`src/rtl/mult_pkg.sv`:
```
// Shared definitions for the multiply unit.
// Holds the FSM state encoding, the default operand width and a helper that
// sizes the step counter for a given operand width.
package mult_pkg;

    typedef enum logic [1:0] {
        IDLE = 2'd0,
        RUN  = 2'd1,
        DONE = 2'd2
    } state_t;

    localparam int unsigned DEFAULT_WIDTH   = 32;
    localparam int unsigned DEFAULT_COUNT_W = $clog2(DEFAULT_WIDTH) + 1;

    // Counter must hold the value WIDTH itself, hence the extra bit.
    function automatic int unsigned count_width(input int unsigned width);
        return $clog2(width) + 1;
    endfunction

endpackage

```
`src/rtl/booth_mult_if.sv`:
```
// Operand/result bundle between the control unit and the multiplier.
// master: control unit (drives operands and the level-held MultCtrl request)
// slave : multiplier   (returns MultDone and the HI/LO product halves)
interface booth_mult_if #(
    parameter int unsigned WIDTH = mult_pkg::DEFAULT_WIDTH
);

    logic [WIDTH-1:0] RegAOut;
    logic [WIDTH-1:0] RegBOut;
    logic             MultCtrl;
    logic             MultDone;
    logic [WIDTH-1:0] MultHIOut;
    logic [WIDTH-1:0] MultLOOut;

    modport master (
        output RegAOut,
        output RegBOut,
        output MultCtrl,
        input  MultDone,
        input  MultHIOut,
        input  MultLOOut
    );

    modport slave (
        input  RegAOut,
        input  RegBOut,
        input  MultCtrl,
        output MultDone,
        output MultHIOut,
        output MultLOOut
    );

endinterface

```
`src/rtl/booth_step.sv`:
```
// One radix-2 Booth step: conditional add/subtract of the multiplicand into
// the accumulator, then arithmetic shift right of {acc, q, q_1} by one.
// Ports:
//   acc/q/q_1           current partial state (acc is WIDTH+1 bits)
//   m                   sign-extended multiplicand (WIDTH+1 bits)
//   acc_next/q_next/q_1_next  state after the step
module booth_step #(
    parameter int unsigned WIDTH = 32
) (
    input  logic [WIDTH:0]   acc,
    input  logic [WIDTH-1:0] q,
    input  logic             q_1,
    input  logic [WIDTH:0]   m,
    output logic [WIDTH:0]   acc_next,
    output logic [WIDTH-1:0] q_next,
    output logic             q_1_next
);

    logic [WIDTH:0] sum;

    // Booth recoding of the current multiplier bit pair.
    always_comb begin
        sum = acc;
        case ({q[0], q_1})
            2'b01:   sum = acc + m;
            2'b10:   sum = acc - m;
            default: sum = acc;
        endcase
    end

    // Arithmetic shift: acc sign bit replicated, acc LSB falls into q.
    assign acc_next = {sum[WIDTH], sum[WIDTH:1]};
    assign q_next   = {sum[0], q[WIDTH-1:1]};
    assign q_1_next = q[0];

endmodule

```
`src/rtl/booth_mult.sv`:
```
// Signed WIDTH x WIDTH radix-2 Booth multiplier, one step per clock.
// A level-held MultCtrl starts an operation and must stay high until
// MultDone is seen; dropping it mid-run aborts. HI/LO hold the last
// completed product until the next completion or reset.
// Ports:
//   clock  rising-edge clock
//   reset  synchronous active-high reset
//   bus    booth_mult_if slave: operands, MultCtrl in; MultDone, HI, LO out
module booth_mult
    import mult_pkg::*;
#(
    parameter int unsigned WIDTH = DEFAULT_WIDTH
) (
    input  logic         clock,
    input  logic         reset,
    booth_mult_if.slave  bus
);

    localparam int unsigned COUNT_W = count_width(WIDTH);
    localparam int unsigned ACC_W   = WIDTH + 1;

    state_t             state, state_d;
    logic [ACC_W-1:0]   acc, acc_d;
    logic [ACC_W-1:0]   m_reg, m_reg_d;
    logic [WIDTH-1:0]   q, q_d;
    logic               q_1, q_1_d;
    logic [COUNT_W-1:0] count, count_d;
    logic               done, done_d;
    logic [WIDTH-1:0]   hi, hi_d;
    logic [WIDTH-1:0]   lo, lo_d;

    logic [ACC_W-1:0]   step_acc;
    logic [WIDTH-1:0]   step_q;
    logic               step_q_1;

    booth_step #(
        .WIDTH (WIDTH)
    ) u_step (
        .acc      (acc),
        .q        (q),
        .q_1      (q_1),
        .m        (m_reg),
        .acc_next (step_acc),
        .q_next   (step_q),
        .q_1_next (step_q_1)
    );

    // State and datapath registers.
    always_ff @(posedge clock) begin
        if (reset) begin
            state <= IDLE;
            acc   <= '0;
            m_reg <= '0;
            q     <= '0;
            q_1   <= 1'b0;
            count <= '0;
            done  <= 1'b0;
            hi    <= '0;
            lo    <= '0;
        end else begin
            state <= state_d;
            acc   <= acc_d;
            m_reg <= m_reg_d;
            q     <= q_d;
            q_1   <= q_1_d;
            count <= count_d;
            done  <= done_d;
            hi    <= hi_d;
            lo    <= lo_d;
        end
    end

    // Next-state and datapath control.
    always_comb begin
        state_d = state;
        acc_d   = acc;
        m_reg_d = m_reg;
        q_d     = q;
        q_1_d   = q_1;
        count_d = count;
        done_d  = done;
        hi_d    = hi;
        lo_d    = lo;

        case (state)
            IDLE: begin
                done_d = 1'b0;
                if (bus.MultCtrl) begin
                    m_reg_d = {bus.RegAOut[WIDTH-1], bus.RegAOut};
                    q_d     = bus.RegBOut;
                    q_1_d   = 1'b0;
                    acc_d   = '0;
                    count_d = COUNT_W'(WIDTH);
                    state_d = RUN;
                end
            end

            RUN: begin
                if (!bus.MultCtrl) begin
                    // Abort: partial product discarded, outputs untouched.
                    state_d = IDLE;
                end else begin
                    acc_d   = step_acc;
                    q_d     = step_q;
                    q_1_d   = step_q_1;
                    count_d = count - COUNT_W'(1);
                    if (count == COUNT_W'(1)) begin
                        // Final step: product is {acc[WIDTH-1:0], q} after the shift.
                        hi_d    = step_acc[WIDTH-1:0];
                        lo_d    = step_q;
                        done_d  = 1'b1;
                        state_d = DONE;
                    end
                end
            end

            DONE: begin
                if (!bus.MultCtrl) begin
                    done_d  = 1'b0;
                    state_d = IDLE;
                end
            end

            default: begin
                done_d  = 1'b0;
                state_d = IDLE;
            end
        endcase
    end

    assign bus.MultDone  = done;
    assign bus.MultHIOut = hi;
    assign bus.MultLOOut = lo;

endmodule

```
`src/flat_wrapper.sv`:
```
// flat-port wrapper written by rule: the top's interface ports become plain ports
module booth_mult_flat import mult_pkg::*;
#(
    parameter int unsigned WIDTH = DEFAULT_WIDTH
)
  (clock, reset, bus_RegAOut, bus_RegBOut, bus_MultCtrl, bus_MultDone, bus_MultHIOut, bus_MultLOOut);
  booth_mult_if #(.WIDTH(WIDTH)) bus_i ();
  input  logic clock;
  input  logic reset;
  input wire logic [$bits(bus_i.RegAOut)-1:0] bus_RegAOut;
  input wire logic [$bits(bus_i.RegBOut)-1:0] bus_RegBOut;
  input wire logic [$bits(bus_i.MultCtrl)-1:0] bus_MultCtrl;
  output wire logic [$bits(bus_i.MultDone)-1:0] bus_MultDone;
  output wire logic [$bits(bus_i.MultHIOut)-1:0] bus_MultHIOut;
  output wire logic [$bits(bus_i.MultLOOut)-1:0] bus_MultLOOut;
  assign bus_i.RegAOut = bus_RegAOut;
  assign bus_i.RegBOut = bus_RegBOut;
  assign bus_i.MultCtrl = bus_MultCtrl;
  assign bus_MultDone = bus_i.MultDone;
  assign bus_MultHIOut = bus_i.MultHIOut;
  assign bus_MultLOOut = bus_i.MultLOOut;
  booth_mult #(.WIDTH(WIDTH)) u_core (.clock(clock), .reset(reset), .bus(bus_i));
endmodule
```
`config.mk`:
```
export PLATFORM = asap7
export DESIGN_NAME = booth_mult_flat
export DESIGN_NICKNAME = d
export VERILOG_FILES = /design/src/rtl/mult_pkg.sv /design/src/rtl/booth_mult_if.sv /design/src/rtl/booth_step.sv /design/src/rtl/booth_mult.sv /design/src/flat_wrapper.sv
export SDC_FILE = /design/constraint.sdc
export NUM_CORES = 1
export LEC_CHECK = 0
export ABC_AREA = 0
export BUFFER_PORTS_ARGS = -buffer_cell BUFx2_ASAP7_75t_R
export CAP_MARGIN = 20
export CORE_MARGIN = 3
export CORE_UTILIZATION = 42
export CORNER = WC
export CTS_CLUSTER_DIAMETER = 5
export DETAILED_ROUTE_END_ITERATION = 12
export PLACE_DENSITY_LB_ADDON = 0.2
export SLEW_MARGIN = 20
export SYNTH_ARGS = -nofsm -noshare
export SYNTH_HDL_FRONTEND = slang
export SYNTH_HIERARCHICAL = 1
export SYNTH_MINIMUM_KEEP_SIZE = 0
export SYNTH_SLANG_ARGS = --single-unit
```
`constraint.sdc`:
```
# times in ps, capacitances in fF
create_clock -name clock -period 2240 [get_ports clock]
set_clock_uncertainty 10 [all_clocks]
set_input_delay 448 -clock clock [delete_from_list [all_inputs] [get_ports clock]]
set_output_delay 448 -clock clock [all_outputs]
set_load 0.5 [all_outputs]
```
# Yosys cells after proc, flatten, opt, wreduce, memory -nomap -nowiden
# Index checks and enable logic that the tools add are counted.
[word_totals]
in_bits = 67
ff_bits = 171
out_inout_bits = 65
[op_classes]
reduce_logical = 7
n_eq_ne = 10
n_addsub = 3
n_mux = 22
[op_table]
columns = ["cell", "n"]
rows = [
  ["case mux 33 bit (2 select lines)", 2],
  ["two-way mux 33 bit", 2],
  ["two-way mux 32 bit", 2],
  ["case mux 32 bit (2 select lines)", 1],
  ["adder 33 bit", 1],
  ["subtractor 33 bit", 1],
  ["two-way mux 6 bit", 2],
  ["case mux 6 bit (2 select lines)", 1],
  ["AND reduction 3 bit", 4],
  ["two-way mux 2 bit", 4],
  ["equality test 6 x 1 -> 1 bit, second input constant", 1],
  ["!= test 2 bit, second input constant", 3],
  ["case mux 2 bit (3 select lines)", 1],
  ["subtractor 6 x 1 -> 6 bit, second input constant", 1],
  ["two-way mux 1 bit", 5],
  ["equality test 2 x 1 -> 1 bit, second input constant", 2],
  ["equality test 2 bit, second input constant", 2],
  ["case mux 1 bit (2 select lines)", 2],
  ["!= test 3 x 2 -> 1 bit, second input constant", 1],
  ["zero test 2 bit", 1],
  ["!= test 2 x 1 -> 1 bit, second input constant", 1],
  ["AND reduction 2 bit", 1],
  ["nonzero test 2 bit", 1],
]

# Logic depth before layout (Yosys ltp)
# Gate-level depths: netlist of run 1.
[depth]
depth_word = 4
mapped_depth = 20
depth_no_buf = 17

# Hierarchy
# Netlist of run 1, hierarchy kept.
[modules_own_cells]
columns = ["mod", "n_inst", "seq_area_each_um2", "cells_each", "area_each_um2"]
rows = [
  ["booth_mult", 1, 49.864, 960, 118.594],
  ["booth_step", 1, 0.000, 639, 69.124],
]

# Worst setup path before layout of run 1
# No wires, ideal clock.
[synth_path]
kind = "reg2reg"
startpoint = "register u_core.q_1"
endpoint = "register u_core.acc[32]"
slack_ps = 1194.6
path_stages_with_launch = 21
path_buffers = 3
period_less_slack_ps = 1045.4
arrival_time_ps = 1007.3
setup_ps = 28.1
path_cell_list = "DFFHQNx1 -> INVx1 -> INVx1 -> NAND2x1 -> BUFx2 -> BUFx2 -> AND2x2 -> XNOR2x2 -> FAx1 -> NOR2x1 -> AO221x1 -> AND5x1 -> OA211x2 -> OR5x1 -> AND2x2 -> OA211x2 -> AOI21x1 -> AND5x1 -> BUFx2 -> AO22x1 -> AND2x2"
[synth_via]
elab_chain_len = 4
word_cells_on_any_way = 5
[synth_rtl]
columns = ["item", "line_no", "source"]
rows = [
  ["from (decl)", "booth_mult.sv:26", "logic q_1, q_1_d;"],
  ["from (signal assigned)", "booth_mult.sv:65", "q_1 <= q_1_d;"],
  ["equality test 2 bit / equality test 2 x 1 -> 1 bit (equally long branches)", "booth_step.sv:24", "case ({q[0], q_1})"],
  ["case mux 33 bit (2 select lines) (*)", "booth_step.sv:24", ""],
  ["net u_core.step_acc[31]", "booth_mult.sv:32", "logic [ACC_W-1:0] step_acc;"],
  ["two-way mux 33 bit (*)", "booth_mult.sv:99", "if (!bus.MultCtrl) begin"],
  ["case mux 33 bit (2 select lines) (*)", "booth_mult.sv:85", "case (state)"],
  ["to (signal assigned)", "booth_mult.sv:52", "acc <= '0;"],
  ["to (signal assigned)", "booth_mult.sv:62", "acc <= acc_d;"],
  ["to (decl)", "booth_mult.sv:23", "logic [ACC_W-1:0] acc, acc_d;"],
]
# Mark *: on every way through the listed nets, which the timed path passes. The rest lies on a longest branch. The select of a mux whose other input is x is not followed.
# A chain may end at the register's enable or synchronous reset.

# Worst setup path after layout of run 1
[layout_path]
startpoint = "register u_core.q_1"
endpoint = "register u_core.acc[31]"
# The elaborated chain is that of the path after synthesis.

==> results by group, run 1 <==
Critical path
  • Instance count on the critical path: 17
  • RR Endpoint: u_core/acc[31]$_SDFFE_PP0P_
  • CP bufs+invs: 2
  • CP Capture Type: flop
  • Critical path launch point type: flop
  • R2R depth: 17
  • Critical path cell sequence: INVx1 -> INVx1 -> NAND2x1 -> AND2x2 -> XNOR2x2 -> FAx1 -> NOR2x1 -> AO221x1 -> AND5x1 -> OA211x2 -> OR5x1 -> AND2x2 -> OA211x2 -> AOI21x1 -> AND5x1 -> AO22x1 -> AND2x2
  • CP Class: flop to flop
  • Crit-path leading delay family: simple AND/OR/NAND/NOR gates
  • Crit-path max FO: 17
  • CP Data Required Time: 2335 ps
  • Crit-path max cell delay: 93 ps
  • Most used cell, CP: AND2x2
  • Slowest stage cell, crit path: OR5x1
  • R2R setup slack: between 1000 and 1500 ps
  • RR Startpoint: u_core/q_1$_SDFFE_PP0P_
  • WP data arrival: 1159 ps

Hold path
  • Hold Crit Class: flop to flop
  • Hold endpoint: u_core/q[31]$_SDFFE_PP0P_
  • Worst Hold Launch: u_core/q[31]$_SDFFE_PP0P_
  • Worst Hold Path Cells: 2

Floorplan
  • Initial Util: 0.428
  • Die height: ~27 um
  • # rows: between 70 and 80
  • Die ar.: ~740 um^2
  • Core area: 439 um^2
  • Die width: approximately 27 um
  • IO Pins: about 130

Clock tree
  • CTS tree: built
  • TritonCTS buffer count: 17
  • Worst-path clk slew: 27 ps
  • Clock Path Buffers: 2
  • CTS Hold Bufs: 0
  • # H-tree levels: 4
  • Root Driver: BUFx4
  • # Post-CTS Setup Buffers: 0
  • Clk Latency, worst-skew pair: around 130 ps
  • # clock sinks: about 170
  • Gates resized, CTS repair: 0

Power and ir drop
  • Leak pwr: 2.50 uW
  • Cell Pwr Density: around 1100 mW/mm^2
  • Maximum VDD drop: a little over 0.0009 V

Detailed routing
  • Total number of vias: roughly 12000
  • Post-DRT Antenna Nets: 0
  • DR DRC count: 0
  • DR WL/cell: 2.43 um
  • Drt via density: roughly 7.4
  • Total wire length: 4080 um
  • Initial DRC Count: approximately 350
  • Drt first pass iters: 4

Timing
  • Fmax: between 0.9 and 1 GHz
  • RSZ-0062 raised after global routing: false
  • Worst-margin pin slew: around 230 ps
  • Tmin final: around 1100 ps
  • Setup TNS Final: 0 ps
  • Hold Slack: ~90 ps
  • Max Slew Vio Count: 0
  • Slew margin rel.: 0.279
  • Fin. Hold Viols: 0
  • Final setup viols: 0
  • Fin crit share: 0.475

Yosys
  • Top cell type by total area after synthesis: DFFHQNx1
  • Synth top area cells: DFFHQNx1, OA211x2, AO21x1
  • Yosys warning count: 34
  • Synthesized area: 188 um^2
  • Post-synth top cells: INVx1, BUFx2, AO21x1
  • Syn_area_per_cell: 0.117 um^2
  • Synth top area share: 0.266
  • Unique cell type count in the Yosys netlist: 45
  • Post-Syn Instances: 1599
  • Ys async rst share: 0
  • Number of nets produced by synthesis: roughly 1700
  • Most common cell in the netlist: INVx1
  • Seq cells post-synth: 171
  • Post-synthesis sequential area ratio: 0.266
  • Main flop type after synthesis: DFFHQNx1

Finish
  • Non-Filler Instances: 1675
  • Nets: 1576
  • Top reg by flops: u_core/acc
  • Ant. Diodes: 0
  • Max FFs per register: 33
  • Area Overhead vs Synth: 0.341%
  • Share of post-route cells with drive strength above 1: 0.446

GRT
  • Global-route wire length before repair: 6200 um
  • Total congestion overflow: 0
  • Number of global-route vias before repair: approximately 11000
  • Largest net degree at the start of global routing: between 100 and 150
  • Tot GR Track Use: 0.0656

Place
  • Placed cell count: ~1600
  • Routability cong.: 0.557
  • Post-DP HPWL: about 3000 um
  • Port Buf Inserts: between 100 and 150

Job
  • Maxcap violations: 0

Run status
  • Status: finished clean
==> worst reg2reg max path, stage by stage (launching register included) <==
cell      delay [ps]
DFFHQNx1          75
INVx1             91
INVx1             93
NAND2x1           46
AND2x2            39
XNOR2x2           56
FAx1              66
NOR2x1            32
AO221x1           62
AND5x1            47
OA211x2           55
OR5x1             93
AND2x2            51
OA211x2           58
AOI21x1           20
AND5x1            73
AO22x1            40
AND2x2            30
==> per-layer routing <==
metal,GRT usage,up-vias,wire length (um)
M1,-,5088,-
M2,0.151,6764,1730
M3,0.120,483,1840
M4,0.0279,97,351
M5,0.0217,2,156
M6,0,0,0
M7,0,-,0
==> kinds of logic after synthesis <==
logic type      share of synthesized area
flops                               0.266
compound gates                      0.270
buf+inv                             0.169
simple gates                        0.190
fa+ha+maj                          0.0214
xor+xnor                           0.0838
==> stage by stage <==
step                      utilization  instance area, um^2  worst slack (ps)  power, uW
after floorplan                     -                  188              1195        131
after global routing            0.429                  188              1140        209
after CTS                       0.426                  187              1180        203
after global placement          0.409                  179              1143        132
after detailed placement        0.410                  180              1188        133
final                           0.429                  188              1177        202
==> power breakdown <==
group          switching [uW]  total (uW)  leakage, uW  internal [uW]
clock network            28.6        71.3        0.128           42.7
logic                    26.2        54.7         1.92           26.5
registers                1.45        76.4        0.452           74.5
==> layout make-up <==
| class | count | area (um^2) |
|---|---|---|
| fillers | 2220 | 251 |
| multi-input cells | 971 | 106 |
| flip-flops and latches | 171 | 49.9 |
| repair buffers | 151 | 12.5 |
| inverters | 196 | 8.63 |
| clock buffers | 26 | 5.61 |
| well taps | 154 | 4.49 |
| clock inverters | 6 | 1.22 |
==> how the worst max path moves through the flow <==
stage                            start                                    end  slack (ps)
3_5_place_dp   u_core/q_1$_SDFFE_PP0P_            u_core/acc[32]$_SDFFE_PP0P_        1188
2_1_floorplan  u_core/q_1$_SDFFE_PP0P_            u_core/acc[32]$_SDFFE_PP0P_        1195
6_report       u_core/q_1$_SDFFE_PP0P_            u_core/acc[31]$_SDFFE_PP0P_        1177
5_1_grt        u_core/q_1$_SDFFE_PP0P_            u_core/acc[31]$_SDFFE_PP0P_        1140
4_1_cts        u_core/q_1$_SDFFE_PP0P_            u_core/acc[31]$_SDFFE_PP0P_        1180
3_3_place_gp              bus_MultCtrl  u_core/bus.MultHIOut[31]$_SDFFE_PP0P_        1143
==> placed cells by master, fill, tap and decap left out, types with 19 or more instances in the layout <==
cell type,n
BUFx10,20
DFFHQNx1,170
OR3x1,38
OR4x1,19
XNOR2x2,75
AO21x1,172
AND2x2,132
OA211x2,148
NAND2x1,64
NOR2x1,30
XOR2x2,22
BUFx2,141
MAJx2,29
INVx1,194
AO22x1,39
OA21x2,36
AND3x1,32
OR2x2,27
Note: power is estimated with default switching activity, not from simulation.
==> run 2, diff against run 1 <==
- clock period: 2240 -> 990 ps (I/O delays scaled with it)
==> results by group, run 2 (synthesis results as in run 1) <==
Floorplan
  • Die width: 27.1 um (unchanged)
  • Die height: 27.1 um (unchanged)
  • Die ar.: 737 um^2 (unchanged)
  • # rows: 77 (unchanged)
  • Initial Util: 0.428 (unchanged)
  • IO Pins: 132 (unchanged)
  • Core area: 439 um^2 (unchanged)

Finish
  • Fill count: 2275 (was 2220)
  • Nets: 1583 (was 1576)
  • Storage element area: 49.9 um^2 (unchanged)
  • Top reg by flops: u_core/acc (unchanged)
  • Most common cell after layout, fill and taps aside: INVx1 (unchanged)
  • Area Overhead vs Synth: -0.210% (was 0.341%)
  • Ant. Diodes: 0 (unchanged)
  • Area of the multi-input gates: 106 um^2 (about the same)
  • Most frequent cells in the layout: INVx1, AO21x1, DFFHQNx1 (unchanged)
  • Share of post-route cells with drive strength above 1: 0.451 (was 0.446)
  • Max FFs per register: 33 (unchanged)

Detailed routing
  • M3 routed WL: 1900 um (was 1840 um)
  • DR WL/cell: 2.48 um (was 2.43 um)
  • DR DRC count: 0 (unchanged)
  • Post-DRT Antenna Nets: 0 (unchanged)
  • Drt via density: 7.49 (was 7.42)
  • WL M4: 358 um (was 351 um)
  • Total number of vias: 12600 (was 12400)
  • Drt first pass iters: 4 (unchanged)
  • Total wire length: 4170 um (was 4080 um)
  • Initial DRC Count: 276 (was 348)
  • M2 wire length: 1760 um (was 1730 um)

Power and ir drop
  • Cell Pwr Density: 2310 mW/mm^2 (was 1070 mW/mm^2)
  • Leak pwr: 2.45 uW (was 2.50 uW)
  • Maximum VDD drop: 0.000971 V (was 0.000908 V)

Place
  • Port Buf Inserts: 131 (unchanged)
  • Post-DP HPWL: 3060 um (was 3040 um)
  • Pre-CTS WS: 36.1 ps (was 1188 ps)
  • Routability cong.: 0.554 (was 0.557)

Clock tree
  • CTS Hold Bufs: 0 (unchanged)
  • Worst-path clk slew: 29 ps (was 27 ps)
  • Clk Latency, worst-skew pair: 136 ps (was 133 ps)
  • TritonCTS buffer count: 17 (unchanged)
  • CTS tree: built (unchanged)
  • # Post-CTS Setup Buffers: 0 (unchanged)
  • Gates resized, CTS repair: 0 (unchanged)
  • Root Driver: BUFx4 (unchanged)
  • # H-tree levels: 4 (unchanged)
  • Clock Path Buffers: 2 (unchanged)
  • # clock sinks: 171 (unchanged)

GRT
  • Largest net degree at the start of global routing: 91 (was 103)
  • Total congestion overflow: 0 (unchanged)
  • Tot GR Track Use: 0.0666 (was 0.0656)
  • Number of global-route vias before repair: 11100 (was 11200)
  • Global-route wire length before repair: 6270 um (was 6200 um)

Critical path
  • Critical path launch point type: flop (unchanged)
  • CP Capture Type: flop (unchanged)
  • Slowest stage cell, crit path: OR5x1 (unchanged)
  • CP Data Required Time: 1088 ps (was 2335 ps)
  • CP bufs+invs: 2 (unchanged)
  • CP Class: flop to flop (unchanged)
  • Crit-path max FO: 16 (was 17)
  • Most used cell, CP: OR5x1 (was AND2x2)
  • Crit-path max cell delay: 116 ps (was 93 ps)
  • WP data arrival: 1050 ps (was 1159 ps)
  • Critical path cell sequence: INVx1 -> OR5x1 -> BUFx6f -> OR5x1 -> NAND2x1 -> XNOR2x2 -> AND4x1 -> OA211x2 -> OR5x1 -> AND2x2 -> OA211x2 -> AOI21x1 -> AND5x1 -> AO22x1 -> AND2x2 (was INVx1 -> INVx1 -> NAND2x1 -> AND2x2 -> XNOR2x2 -> FAx1 -> NOR2x1 -> AO221x1 -> AND5x1 -> OA211x2 -> OR5x1 -> AND2x2 -> OA211x2 -> AOI21x1 -> AND5x1 -> AO22x1 -> AND2x2)
  • Crit-path leading delay family: simple AND/OR/NAND/NOR gates (unchanged)

Timing
  • Max Slew Vio Count: 0 (unchanged)
  • Fmax: 1.05 GHz (was 0.941 GHz)
  • Worst-margin pin slew: 235 ps (was 231 ps)
  • Tmin final: 953 ps (was 1063 ps)
  • Setup TNS Final: 0 ps (unchanged)
  • RSZ-0062 raised after global routing: false (unchanged)
  • Final setup viols: 0 (unchanged)
  • Fin. Hold Viols: 0 (unchanged)
  • Slack of the critical path: 37.5 ps (was 1177 ps)
  • Slew margin rel.: 0.264 (was 0.279)
  • Fin crit share: 0.962 (was 0.475)

Run status
  • Status: finished clean (unchanged)

Job
  • Maxcap violations: 0 (unchanged)

Hold path
  • Hold Crit Class: input pin to flop (was flop to flop)
run 2: cell types whose count changed in the layout (fill, tap and decap cells not counted), sizes merged:
| cell | previous run | this run |
|---|---|---|
| BUF | 177 | 179 |
| CKINVDC | 3 | 5 |
| INV | 199 | 202 |
run 2: path summary, 6_finish.rpt:
kind / startpoint / to / slack [ps] / cells after the start
worst min register to register: u_core/q[31]$_SDFFE_PP0P_ / u_core/q[31]$_SDFFE_PP0P_ / 89 / 2
worst max register to register: u_core/m_reg[2]$_SDFFE_PP0P_ / u_core/acc[32]$_SDFFE_PP0P_ / 37 / 15
worst min-delay path: reset / u_core/count[5]$_SDFFE_PP0P_ / 74 / 2
worst max-delay path: u_core/m_reg[2]$_SDFFE_PP0P_ / u_core/acc[32]$_SDFFE_PP0P_ / 37 / 15
run 2: layer usage:
metal / vias to the layer above / global-route usage / share of wire
M7: - / 0 / 0
M5: 0 / 0.0197 / 0.035
M3: 505 / 0.123 / 0.46
M4: 85 / 0.0283 / 0.086
M2: 6907 / 0.154 / 0.42
M6: 0 / 0 / 0
M1: 5101 / - / -
run 2: final cells by class:
class                           count  share of cell area
Tap cell                          154              0.0240
Clock inverter                     11              0.0116
Sequential cell                   171               0.266
Inverter                          196              0.0462
Timing Repair Buffer              158              0.0645
Multi-Input combinational cell    971               0.566
Clock buffer                       21              0.0209
run 2: metrics by stage:
| step | std cells | util | hold slack [ps] | cell area (um^2) | power (uW) |
|---|---|---|---|---|---|
| final | 1682 | 0.427 | 73.8 | 187 | 432 |
| after global routing | 1682 | 0.427 | 59.4 | 187 | 446 |
| after CTS | 1678 | 0.425 | 64.2 | 187 | 434 |
| after detailed placement | 1646 | 0.411 | 87.5 | 181 | 298 |
| after global placement | 1646 | 0.411 | 88.8 | 181 | 298 |
| after floorplan | 1599 | - | 84.7 | 188 | 293 |
run 2: power by group:
| part | switching [uW] | total (uW) | internal (uW) |
|---|---|---|---|
| Clock | 68.5 | 138 | 69.6 |
| Sequential | 3.24 | 172 | 168 |
| Combinational | 59.6 | 122 | 60.1 |
| Total | 131 | 432 | 298 |
==> run 3, diff against run 2 <==
- CORE_UTILIZATION: 42 -> 50
==> results by group, run 3 (synthesis results as in run 1) <==
Detailed routing
  • DR DRC count: 0 (unchanged)
  • Post-DRT Antenna Nets: 0 (unchanged)
  • M2 wire length: 1640 um (was 1760 um)
  • M3 routed WL: 1890 um (was 1900 um)
  • DR WL/cell: 2.41 um (was 2.48 um)
  • Drt via density: 7.64 (was 7.49)
  • Highest Signal Layer: M5 (unchanged)
  • Total number of vias: 12800 (was 12600)
  • Initial DRC Count: 289 (was 276)
  • Total wire length: 4030 um (was 4170 um)
  • Drt first pass iters: 4 (unchanged)
  • WL M4: 352 um (was 358 um)

Clock tree
  • Worst-path clk slew: 28 ps (was 29 ps)
  • # H-tree levels: 4 (unchanged)
  • Clk Latency, worst-skew pair: 131 ps (was 136 ps)
  • Gates resized, CTS repair: 0 (unchanged)
  • Clock Path Buffers: 2 (unchanged)
  • # Post-CTS Setup Buffers: 0 (unchanged)
  • CTS tree: built (unchanged)
  • TritonCTS buffer count: 17 (unchanged)
  • # clock sinks: 171 (unchanged)
  • CTS Hold Bufs: 0 (unchanged)
  • Root Driver: BUFx4 (unchanged)

Critical path
  • CP Capture Type: flop (unchanged)
  • CP bufs+invs: 2 (unchanged)
  • Crit-path leading delay family: simple AND/OR/NAND/NOR gates (unchanged)
  • Critical path launch point type: flop (unchanged)
  • Most used cell, CP: OR5x1 (unchanged)
  • Crit-path max cell delay: 115 ps (was 116 ps)
  • R2R depth: 15 (unchanged)
  • WP data arrival: 1038 ps (was 1050 ps)
  • CP Data Required Time: 1088 ps (about the same)
  • Instance count on the critical path: 15 (unchanged)
  • Critical path cell sequence: INVx1 -> OR5x1 -> BUFx3 -> OR2x2 -> AO21x1 -> OR5x1 -> AND4x1 -> OA211x2 -> OR5x1 -> AND2x2 -> OA211x2 -> AOI21x1 -> AND5x1 -> AO22x1 -> AND2x2 (was INVx1 -> OR5x1 -> BUFx6f -> OR5x1 -> NAND2x1 -> XNOR2x2 -> AND4x1 -> OA211x2 -> OR5x1 -> AND2x2 -> OA211x2 -> AOI21x1 -> AND5x1 -> AO22x1 -> AND2x2)
  • Slowest stage cell, crit path: OR5x1 (unchanged)
  • CP Class: flop to flop (unchanged)
  • Crit-path max FO: 9 (was 16)

Floorplan
  • # rows: 70 (was 77)
  • IO Pins: 132 (unchanged)
  • Initial Util: 0.514 (was 0.428)
  • Core area: 365 um^2 (was 439 um^2)
  • Die height: 25.4 um (was 27.1 um)
  • Die width: 25.4 um (was 27.1 um)
  • Die ar.: 644 um^2 (was 737 um^2)

Finish
  • Share of post-route cells with drive strength above 1: 0.452 (was 0.451)
  • Most frequent cells in the layout: INVx1, AO21x1, DFFHQNx1 (unchanged)
  • Top reg by flops: u_core/acc (unchanged)
  • Nets: 1585 (was 1583)
  • Ant. Diodes: 0 (unchanged)
  • Post-route cell area: 189 um^2 (was 187 um^2)
  • Most common cell after layout, fill and taps aside: INVx1 (unchanged)
  • Final core utilization: 0.516 (was 0.427)
  • Max FFs per register: 33 (unchanged)
  • Area Overhead vs Synth: 0.427% (was -0.210%)

Place
  • Post-DP HPWL: 2980 um (was 3060 um)
  • Port Buf Inserts: 131 (unchanged)
  • Routability cong.: 0.559 (was 0.554)
  • Placed inst area: 180 um^2 (was 181 um^2)

Timing
  • Fin crit share: 0.949 (was 0.962)
  • Tmin final: 940 ps (was 953 ps)
  • Setup TNS Final: 0 ps (unchanged)
  • RSZ-0062 raised after global routing: false (unchanged)
  • Max Slew Vio Count: 0 (unchanged)
  • Fmax: 1.06 GHz (was 1.05 GHz)
  • Worst-margin pin slew: 240 ps (was 235 ps)
  • Final setup viols: 0 (unchanged)
  • Slew margin rel.: 0.249 (was 0.264)
  • Fin. Hold Viols: 0 (unchanged)

Hold path
  • Hold Crit Class: input pin to flop (unchanged)
  • Worst Hold Path Cells: 2 (unchanged)

Job
  • Maxcap violations: 0 (unchanged)

Run status
  • Status: finished clean (unchanged)

GRT
  • Number of global-route vias before repair: 11200 (was 11100)
  • Tot GR Track Use: 0.0733 (was 0.0666)
  • Largest net degree at the start of global routing: 100 (was 91)
  • Total congestion overflow: 0 (unchanged)
  • Global-route wire length before repair: 6120 um (was 6270 um)

Power and ir drop
  • Net Sw Power: 134 uW (was 131 uW)
  • Net Sw Frac: 0.296 (was 0.304)
  • Internal: 314 uW (was 298 uW)
  • Maximum VDD drop: 0.00135 V (was 0.000971 V)
  • Sequential fraction of design power: 0.382 (was 0.399)
  • Gate power share: 0.269 (was 0.282)
  • Cell Pwr Density: 2390 mW/mm^2 (was 2310 mW/mm^2)
  • Power share of the clock group: 0.349 (was 0.320)
  • Leak pwr: 2.48 uW (was 2.45 uW)
run 3: routing by layer:
| layer | vias to the layer above | GRT usage |
|---|---|---|
| M7 | - | 0 |
| M6 | 0 | 0 |
| M5 | 0 | 0.0194 |
| M4 | 105 | 0.0271 |
| M3 | 633 | 0.142 |
| M2 | 6912 | 0.167 |
| M1 | 5105 | - |
run 3: power by group through the flow:
| stage | combinational [uW] | clock [uW] | sequential, uW |
|---|---|---|---|
| 5_1_grt | 127 | 165 | 172 |
| 2_1_floorplan | 116 | 0 | 177 |
| 4_1_cts | 121 | 159 | 172 |
| 6_report | 121 | 157 | 172 |
| 3_3_place_gp | 120 | 0 | 178 |
| 3_5_place_dp | 120 | 0 | 178 |
run 3: path summary, 6_finish.rpt:
| path | start | end | slack, ps |
|---|---|---|---|
| worst max-delay path | u_core/m_reg[2]$_SDFFE_PP0P_ | u_core/acc[31]$_SDFFE_PP0P_ | 50 |
| worst min-delay path | reset | u_core/count[5]$_SDFFE_PP0P_ | 76 |
| worst max register to register | u_core/m_reg[2]$_SDFFE_PP0P_ | u_core/acc[31]$_SDFFE_PP0P_ | 50 |
| worst min register to register | u_core/q[31]$_SDFFE_PP0P_ | u_core/q[31]$_SDFFE_PP0P_ | 89 |
run 3: per-stage QoR:
stage	setup WS, ps	hold WS, ps	std cells	power, uW
CTS	56.8	65.8	1668	452
finish	50.3	75.9	1670	450
floorplan	2.00	84.7	1599	293
detailed placement	56.4	87.8	1636	298
global route	28.9	66.4	1670	464
global placement	71.2	88.6	1636	298
run 3: final cells by class:
| type | instances | area, um^2 |
|---|---|---|
| Timing Repair Buffer | 160 | 12.0 |
| Tap cell | 140 | 4.08 |
| Clock inverter | 10 | 2.99 |
| Multi-Input combinational cell | 971 | 106 |
| Inverter | 196 | 8.66 |
| Fill cell | 1971 | 177 |
| Sequential cell | 171 | 49.9 |
| Clock buffer | 22 | 4.77 |
run 3: worst reg2reg max path, stage by stage, from the launching register on:
cell	delay (ps)
DFFHQNx1	76
INVx1	31
OR5x1	115
BUFx3	62
OR2x2	42
AO21x1	33
OR5x1	94
AND4x1	36
OA211x2	57
OR5x1	89
AND2x2	50
OA211x2	58
AOI21x1	19
AND5x1	74
AO22x1	40
AND2x2	31
